<file path="src/rtl/accm_freq_meter.sv">
// Frequency meter for the ACCM phase accumulator: counts carry pulses and meander
// rising edges over a 2**GATE_W clock gate to recover the frequency word.
//   state | meaning
//   IDLE  | waiting for start or cont
//   GATE  | sampling co_in and mx rising edges, 2**GATE_W clocks
//   DONE  | one cycle: publish counts, re-arm if cont
module accm_freq_meter #(
    parameter int GATE_W = 16,
    parameter int CNT_W  = 8
) (
    input  logic             clk,
    input  logic             rst_n,
    input  logic             start,
    input  logic             cont,
    input  logic             co_in,
    input  logic             mx_in,
    output logic [CNT_W-1:0] x_est,
    output logic [CNT_W-1:0] mx_est,
    output logic             valid,
    output logic             busy,
    output logic             ovf,
    output logic             mism
);

    typedef enum logic [1:0] {IDLE, GATE, DONE} state_t;

    localparam logic [GATE_W:0]  GATE_LAST = {1'b0, {GATE_W{1'b1}}};
    localparam logic [CNT_W-1:0] CNT_MAX   = '1;

    state_t           state, state_nx;
    logic             arm;
    logic [GATE_W:0]  gate_cnt;
    logic [CNT_W-1:0] cnt_co, cnt_mx, diff;
    logic             ovf_w, mx_d, mx_rise;

    assign mx_rise = mx_in & ~mx_d;
    assign busy    = (state == GATE);
    assign diff    = (cnt_co >= cnt_mx) ? (cnt_co - cnt_mx) : (cnt_mx - cnt_co);

    always_comb begin
        state_nx = state;
        arm      = 1'b0;
        case (state)
            IDLE: if (start || cont) begin
                state_nx = GATE;
                arm      = 1'b1;
            end
            GATE: if (gate_cnt == GATE_LAST) state_nx = DONE;
            DONE: if (cont) begin
                state_nx = GATE;
                arm      = 1'b1;
            end else begin
                state_nx = IDLE;
            end
            default: state_nx = IDLE;
        endcase
    end

    always_ff @(posedge clk or negedge rst_n) begin
        if (!rst_n) begin
            state <= IDLE;
            mx_d  <= 1'b0;
        end else begin
            state <= state_nx;
            mx_d  <= mx_in;
        end
    end

    // Working counters saturate instead of wrapping; ovf_w remembers the clip.
    always_ff @(posedge clk or negedge rst_n) begin
        if (!rst_n) begin
            gate_cnt <= '0;
            cnt_co   <= '0;
            cnt_mx   <= '0;
            ovf_w    <= 1'b0;
        end else if (arm) begin
            gate_cnt <= '0;
            cnt_co   <= '0;
            cnt_mx   <= '0;
            ovf_w    <= 1'b0;
        end else if (state == GATE) begin
            gate_cnt <= gate_cnt + 1'b1;
            if (co_in) begin
                if (cnt_co == CNT_MAX) ovf_w  <= 1'b1;
                else                   cnt_co <= cnt_co + 1'b1;
            end
            if (mx_rise) begin
                if (cnt_mx == CNT_MAX) ovf_w  <= 1'b1;
                else                   cnt_mx <= cnt_mx + 1'b1;
            end
        end
    end

    // Results are latched while in DONE, so they reflect the full gate even when re-arming.
    always_ff @(posedge clk or negedge rst_n) begin
        if (!rst_n) begin
            x_est  <= '0;
            mx_est <= '0;
            valid  <= 1'b0;
            ovf    <= 1'b0;
            mism   <= 1'b0;
        end else begin
            valid <= (state == DONE);
            if (state == DONE) begin
                x_est  <= cnt_co;
                mx_est <= cnt_mx;
                ovf    <= ovf_w;
                mism   <= (diff > CNT_W'(1));
            end
        end
    end

endmodule
</file>
<file path="config.mk">
export PLATFORM = ihp-sg13g2
export DESIGN_NAME = accm_freq_meter
export DESIGN_NICKNAME = d
export VERILOG_FILES = /design/src/rtl/accm_freq_meter.sv
export SDC_FILE = /design/constraint.sdc
export NUM_CORES = 1
export LEC_CHECK = 0
export ABC_AREA = 1
export BUFFER_PORTS_ARGS = -buffer_cell sg13g2_buf_4
export CAP_MARGIN = 40
export CORE_MARGIN = 24
export CORE_UTILIZATION = 23
export CTS_CLUSTER_DIAMETER = 60
export DETAILED_ROUTE_END_ITERATION = 8
export GPL_ROUTABILITY_DRIVEN = 1
export GPL_TIMING_DRIVEN = 1
export PLACE_DENSITY = 0.45
export SLEW_MARGIN = 30
export SYNTH_ARGS = -nofsm -noshare
export SYNTH_HDL_FRONTEND = slang
export SYNTH_SLANG_ARGS = --single-unit
</file>
<file path="constraint.sdc">
create_clock -name clk -period 1.62 [get_ports clk]
set_input_delay 0.243 -clock clk [delete_from_list [all_inputs] [get_ports clk]]
set_output_delay 0.243 -clock clk [all_outputs]
set_load 0.02 [all_outputs]
</file>
== Word level (Yosys, flattened, before mapping) ==
Cells that the tools add are included.
Storage, ports and cells
  flip-flop bits (word level): 56
  input bits: 6
  output and inout bits: 20
  word-level logic and storage cells: 61
Cells by class
  add/sub/neg operators: 5
  magnitude comparators: 2
  eq/ne operators: 9
  multiplexer cells: 24
  bitwise gates (word level): 2
  reduce and logical (&&, ||, !) cells: 8
Operators by type and width (count)
  8-bit two-way mux: 9
  17-bit two-way mux: 2
  17-bit by 1-bit adder with 17-bit output, second input constant: 1
  17-bit by 16-bit == test with 1-bit output, second input constant: 1
  8-bit by 1-bit adder with 8-bit output, second input constant: 2
  8-bit == test, second input constant: 2
  8-bit subtractor: 2
  1-bit two-way mux: 9
  8-bit >= comparator: 1
  8-bit by 1-bit greater-than comparator with 1-bit output, second input constant: 1
  2-bit inequality test, second input constant: 3
  2-bit one-hot mux with 3 select lines: 1
  3-bit AND reduction: 2
  2-bit nonzero test: 3
  2-bit two-way mux: 2
  2-bit by 1-bit == test with 1-bit output, second input constant: 1
  2-bit == test, second input constant: 1
  2-bit logical NOT: 1
  2-bit by 1-bit inequality test with 1-bit output, second input constant: 1
  1-bit one-hot mux with 2 select lines: 1
  2-bit AND reduction: 1
  1-bit bitwise AND: 1
  1-bit logical OR: 1
  1-bit NOT: 1

== Depth between registers and ports, before layout ==
Gate-level depths: netlist (run 1).
  depth after elaboration: 7
  mapped depth: 18
  mapped depth without buffers: 18

== Worst setup path before layout (run 1) ==
Ideal clock, no wire load.
  path type: register to register
  from: register cnt_mx[5]
  to: register mism
  setup time: 0.120 ns
  arrival time: 1.196 ns
  required time: 1.500 ns
  path slack: 0.303 ns
  stages on the path, launching flop included: 16
  path buffers: 0
  period minus slack after synthesis: 1.317 ns
  cell sequence: dfrbpq_1 -> nor2_2 -> nor2_1 -> nand2_2 -> nor2_2 -> nand2_2 -> nand2_2 -> nand2_1 -> o21ai_1 -> nand2_1 -> nand2_1 -> nand2_1 -> nor2_1 -> nand3_1 -> nand2_1 -> nand2_1
On the way
  longest elaborated chain between the ends: 3
  elaborated cells on any way between the ends: 5
  those cells by class: 2 x add/sub; 2 x order compare; 1 x mux
Ends and longest elaborated chain
  start: declaration: RTL line 33  | logic [CNT_W-1:0] cnt_co, cnt_mx, diff;
  start signal: assignment: RTL line 89  | else cnt_mx <= cnt_mx + 1'b1;
  8-bit subtractor or 8-bit >= comparator (tied branches): RTL line 38  | assign diff = (cnt_co >= cnt_mx) ? (cnt_co - cnt_mx) : (cnt_mx - cnt_co);
  8-bit two-way mux *: RTL line 38
  8-bit by 1-bit greater-than comparator with 1-bit output *: RTL line 108  | mism <= (diff > CNT_W'(1));
  end signal: assignment: RTL line 108
  end: declaration: RTL line 22  | output logic mism
Every way passes the cells marked *; elsewhere a longest branch is shown, timed or not.
A chain may end at the register's enable or synchronous reset.

== Worst setup path in the final report (run 1) ==
  from: register cnt_mx[3]
  to: register mism
Same word-level chain as after synthesis.

==> results.yml, run 1 <==
timing:
  finalSetupViolCount: 0
  finalCriticalPeriod_ps: 1530
  whs_ps: 154
  tns_ps: 0
  finalCritPeriodShare_pct: 94.3
  rsz0062_at_grt: "yes"
  maxSlewViolCount: 0
  fmaxAchievable_mhz: 654
  relSlewSlack_pct: 88.0
  hold_viol_final: 0
  clock_skew_ps: 4.40
  setup_ws_ps: 91.6
  drv_fanout: 0
  worstMarginPinSlew_ps: 302
floorplan:
  initial_utilization_pct: 23.6
  ioPinCount: 26
  core_area_mm2: 0.0234
  die_y_um: 203
  die_area_mm2: 0.0412
  num_rows: 40
  n_tap_cell: 0
  die_x_um: 203
drt:
  wl_metal4_um: 176
  wl_metal2_um: 5480
  wl_per_cell_um: 23.4
  wl_um: 10800
  drc: 0
  dr.first_iter.drc_count: 144
  drtPass1Iterations: 4
  wl_metal3_um: 5190
  viasPerCell: 5.77
  ant_nets: 0
  num_vias: 2672
power:
  power_w: 0.00452
  ir_drop_uv: 6890
  p_per_area_mw_per_mm2: 705
  leakagePower_nw: 1080
run:
  cap_viol_max_count: 0
layout:
  drive_above_1_share_pct: 21.4
  fin_nets: 471
  antenna_cells: 0
  layout-area-overhead-vs-synth_pct: 16.2
  stdcell_count: 463
clocking:
  holdBufCountCts: 0
  clock-sinks: 56
  cts_root_buf: "buf_8"
  cts_tree: "built"
  clk_path_buf_depth: 2
  clk_latency_ps: 180
  path_clk_slew_ps: 30
  cts_htree_levels: 3
  cts_buffers: 9
global_route:
  grt_max_degree: 9
  antenna_found_initial: 0
  grt_overflow: 0
  track_usage_pct: 3.66
  grt_pass1_wl_um: 17500
  grt_pass1_vias: 2798
synth:
  ys_seq_area_share_pct: 49.7
  synth_nets: 397
  ys_seq_elements: 56
  syn-cell-area_mm2: 0.00552
  avgSynthCellArea_um2: 14.1
  syn-instance-count: 391
  synth_warnings: 1
  netlist-cell-type-count: 26
run_status:
  status: "finished clean"
critical_path:
  crit_chain: "inv_2, nand2_2, nand2_2, nor2_2, nand2_1, nand2_1, nand2_2, nand2_2, buf_1, nand2_1, nand3_1, nand2_1, nand2_1, nand2_1, nor2_1, nand3_1, nand2_1, nand2_1"
  worstPathRequired_ps: 1680
  path_buf_inv: 2
  crit_type: "flop to flop"
  crit_path_max_fanout: 8
  critPathCaptureType: "flop"
  start_kind: "flop"
  cp.arrival_ps: 1590
  crit_family: "simple AND/OR/NAND/NOR gates"
  crit_slowest_cell: "dfrbpq_2"
  cp_common_cell: "nand2_1"
  max_stage_delay_ps: 200
place:
  dp_cells: 446
  place_ws_ps: 70.3
  dpl.hpwl_um: 8490
  gp_congestion: 0.486
  io_buffer_count: 25
worst_hold_path:
  hold_path.class: "input port to flop"
## cell usage in the layout (no fill, tap or decap), types with 3 or more instances in the layout
| cell | count |
|---|---|
| buf_4 | 25 |
| nor2b_2 | 6 |
| nor2_2 | 15 |
| dfrbpq_2 | 8 |
| inv_2 | 7 |
| nand4_1 | 3 |
| buf_2 | 5 |
| inv_4 | 5 |
| nand2_1 | 49 |
| nand3_1 | 13 |
| buf_1 | 39 |
| nor3_1 | 31 |
| buf_8 | 9 |
| inv_1 | 47 |
| nor2_1 | 69 |
| nand2_2 | 16 |
| nor2b_1 | 5 |
| dfrbpq_1 | 48 |
| a21oi_1 | 35 |
| o21ai_1 | 13 |
## power by group
part / total, W / switching [W] / internal [W]
clock: 0.000750 / 0.000340 / 0.000409
combinational: 0.00151 / 0.000923 / 0.000587
sequential: 0.00226 / 0.000120 / 0.00214
## stage by stage
step           cell area, um2  utilization [%]
3_5_place_dp             6110             26.1
4_1_cts                  6320             27.0
5_1_grt                  6410             27.4
3_3_place_gp             6110             26.1
2_1_floorplan            5520                -
6_report                 6410             27.4
## Yosys cell counts
cell,n,area share (%)
buf_1,6,0.79
and2_1,1,0.16
nand2b_2,1,0.26
nor4_1,1,0.20
mux2_1,2,0.66
nand2_1,51,6.7
nor2_2,13,2.6
xor2_1,2,0.53
nand4_1,3,0.59
inv_4,5,0.99
inv_2,6,0.79
inv_1,48,4.7
a221oi_1,1,0.26
nand3_1,13,2.1
nand2_2,14,2.8
dfrbpq_1,56,50
nand2b_1,2,0.33
a21oi_1,35,5.8
o21ai_1,13,2.1
nor2b_1,6,0.99
nor2b_2,5,1.2
xnor2_1,1,0.26
nor3_2,2,0.59
nand3b_1,2,0.46
nor3_1,31,5.1
nor2_1,71,9.3
## sequential cells by signal, indices dropped and copies added, names as in the netlist, 2 cells and up
name	flops
cnt_mx	8
state	2
x_est	8
mx_est	8
gate_cnt	17
cnt_co	8
## path summary, 6_finish.rpt
path	startpoint	endpoint	slack (ps)	cells after the start
worst min register to register	gate_cnt[16]	state[1]	280	1
min in group asynchronous	rst_n	gate_cnt[13]	260	1
worst min-delay path	mx_in	mx_d	150	1
max in group asynchronous	rst_n	cnt_mx[4]	890	3
worst max register to register	cnt_mx[3]	mism	90	18
worst max-delay path	cnt_mx[3]	mism	90	18
## timing repair
| action | CTS | global route |
|---|---|---|
| gates resized for setup | 0 | 14 |
| setup endpoints to repair | 0 | 2 |
| setup buffers | 0 | 8 |
| hold endpoints to repair | 0 | 0 |
## layer usage
| metal | vias to the layer above | global-route usage (%) | share of wire (%) |
|---|---|---|---|
| Metal5 | - | 0 | 0 |
| Metal4 | 0 | 0.159 | 1.6 |
| Metal3 | 26 | 6.43 | 48 |
| Metal2 | 1209 | 8.26 | 51 |
| Metal1 | 1437 | - | - |
## logic make-up (layout without fill, tap and decap cells)
logic type             after synthesis  in the layout  synth area share, %
buffers and inverters               65            137                 7.30
AND/OR/NAND/NOR                    216            216                 33.4
multiplexers                         2              2                0.658
AO/OA/AOI/OAI                       49             49                 8.16
flip-flops                          56             56                 49.7
XOR/XNOR                             3              3                0.789
## final cells by class
| cell class | count | area, um2 |
|---|---|---|
| Clock buffer | 9 | 212 |
| Fill cell | 1638 | 17000 |
| Inverter | 59 | 361 |
| Multi-Input combinational cell | 270 | 2390 |
| Sequential cell | 56 | 2760 |
| Timing Repair Buffer | 69 | 691 |
No activity file was read; power rests on OpenSTA's default activity.
==> inputs of run 2 (changes only) <==
- clock period: 1.62 -> 1.8 ns (I/O delays scaled with it)
==> run 2 against run 1 <==
Sequential power decreased by 11%. Combinational power down 17%. Clock power fell by 11%. Non-clock buffer count shrank 22. Setup slack improved by 61 ps. Sequential cell count did not move.
==> results.yml, run 2 (synthesis gave the netlist of run 1 again) <==
layout:
  antenna_cells: 0
  final_common_cell: "nor2_1"
  multi_input_area_mm2: 0.00237
  mostFrequentLayoutCells: "71 x nor2_1, 56 x dfrbpq_1, 51 x nand2_1"
  largest_register_ffs: 17
  regMostFlops: "gate_cnt"
  fin_nets: 449
  drive_above_1_share_pct: 18.6
  seqCellArea_mm2: 0.00274
  layout-area-overhead-vs-synth_pct: 12.6
  n_fill_cell: 1640
  utilization_pct: 26.6
timing:
  fmaxAchievable_mhz: 607
  worstMarginPinSlew_ps: 476
  relSlewSlack_pct: 81.0
  rsz0062_at_grt: "no"
  finalCriticalPeriod_ps: 1650
  finalSetupViolCount: 0
  clock_skew_ps: 2.96
  tns_ps: 0
  finalCritPeriodShare_pct: 91.5
  hold_viol_final: 0
  drv_fanout: 0
  maxSlewViolCount: 0
critical_path:
  reg2reg_to: "mism"
  crit_type: "flop to flop"
  cp.arrival_ps: 1720
  worstPathRequired_ps: 1870
  reg2reg_depth: 16
  critPathCaptureType: "flop"
  crit_path_max_fanout: 7
  reg2reg_from: "cnt_mx[5]"
  r2r_slack_ps: 150
  start_kind: "flop"
power:
  ir_drop_uv: 17500
  power_w: 0.00395
  p_per_area_mw_per_mm2: 637
  leakagePower_nw: 1090
global_route:
  grtUsagemetal4_pct: 0
  grt_pass1_wl_um: 17300
  metal3_usage_pct: 6.45
  track_usage_pct: 3.67
  grt_max_degree: 9
  grt_use_metal2_pct: 8.41
  grt_overflow: 0
  busiest_layer: "Metal2"
  antenna_found_initial: 0
  grt_pass1_vias: 2733
floorplan:
  n_tap_cell: 0
  core_area_mm2: 0.0234
  initial_utilization_pct: 23.6
  num_rows: 40
  die_x_um: 203
  ioPinCount: 26
  die_y_um: 203
  die_area_mm2: 0.0412
place:
  io_buffer_count: 25
  dpl.hpwl_um: 8570
  gp_congestion: 0.483
worst_hold_path:
  min_from: "mx_in"
  hold_path.class: "input port to flop"
  hold_path_end: "mx_d"
  holdPathStages: 1
drt:
  drtPass1Iterations: 4
  ant_nets: 0
  drc: 0
  viasPerCell: 5.87
  wl_um: 10800
  wl_per_cell_um: 24.4
  dr.first_iter.drc_count: 78
  num_vias: 2588
clocking:
  cts_htree_levels: 3
  cts_root_buf: "buf_8"
  path_clk_slew_ps: 30
  cts_setup_buffers: 0
  cts_buffers: 9
  clock-sinks: 56
  clk_path_buf_depth: 2
  clk_latency_ps: 180
  ctsResizeCount: 0
  cts_tree: "built"
  holdBufCountCts: 0
run_status:
  status: "finished clean"
run:
  cap_viol_max_count: 0
==> run 2: worst max-delay path by stage <==
| stage | startpoint | slack [ps] | endpoint |
|---|---|---|---|
| 3_5_place_dp | cnt_mx[5] | 170 | mism |
| 2_1_floorplan | cnt_mx[5] | 480 | mism |
| 5_1_grt | cnt_mx[5] | 0.9 | mism |
| 6_report | cnt_mx[5] | 150 | mism |
| 3_3_place_gp | cnt_mx[5] | 200 | mism |
| 4_1_cts | cnt_mx[5] | 170 | mism |
==> run 2: metrics by stage <==
stage                     instances  instance area, um2  hold WS, ps  worst slack [ps]
after floorplan                 391                5520          258               483
after detailed placement        432                6000          277               172
after global placement          432                6000          283               204
after global routing            441                6210          161             0.937
after CTS                       441                6210          167               174
final                           441                6210          182               152
==> run 2: final cells by class <==
type                       instances  share of cell area, %
inverter                          59                   5.78
sequential                        56                   44.2
timing repair buffer              47                   8.47
clock buffer                       9                   3.42
multi-input combinational        270                   38.2
==> run 2: power by group <==
| part | internal, W | switching, W |
|---|---|---|
| clock network | 0.000368 | 0.000301 |
| registers | 0.00192 | 0.000103 |
| logic | 0.000474 | 0.000790 |
==> run 2: worst max-delay path, stage by stage (launching register included) <==
cell and delay, ps:
dfrbpq_1 250, inv_4 50, nor2_2 70, inv_1 70, o21ai_1 70, nor2_1 80
nor2b_2 140, nand2_2 160, buf_1 130, o21ai_1 140, nand2_1 80, nand2_1 40
nand2_1 50, nor2_1 60, nand3_1 80, nand2_1 50, nand2_1 40
==> run 2: metal layers <==
layer / up-vias / routed length (um)
Metal1: 1396 / -
Metal2: 1170 / 5480
Metal3: 22 / 5160
Metal4: 0 / 113
Metal5: - / 0
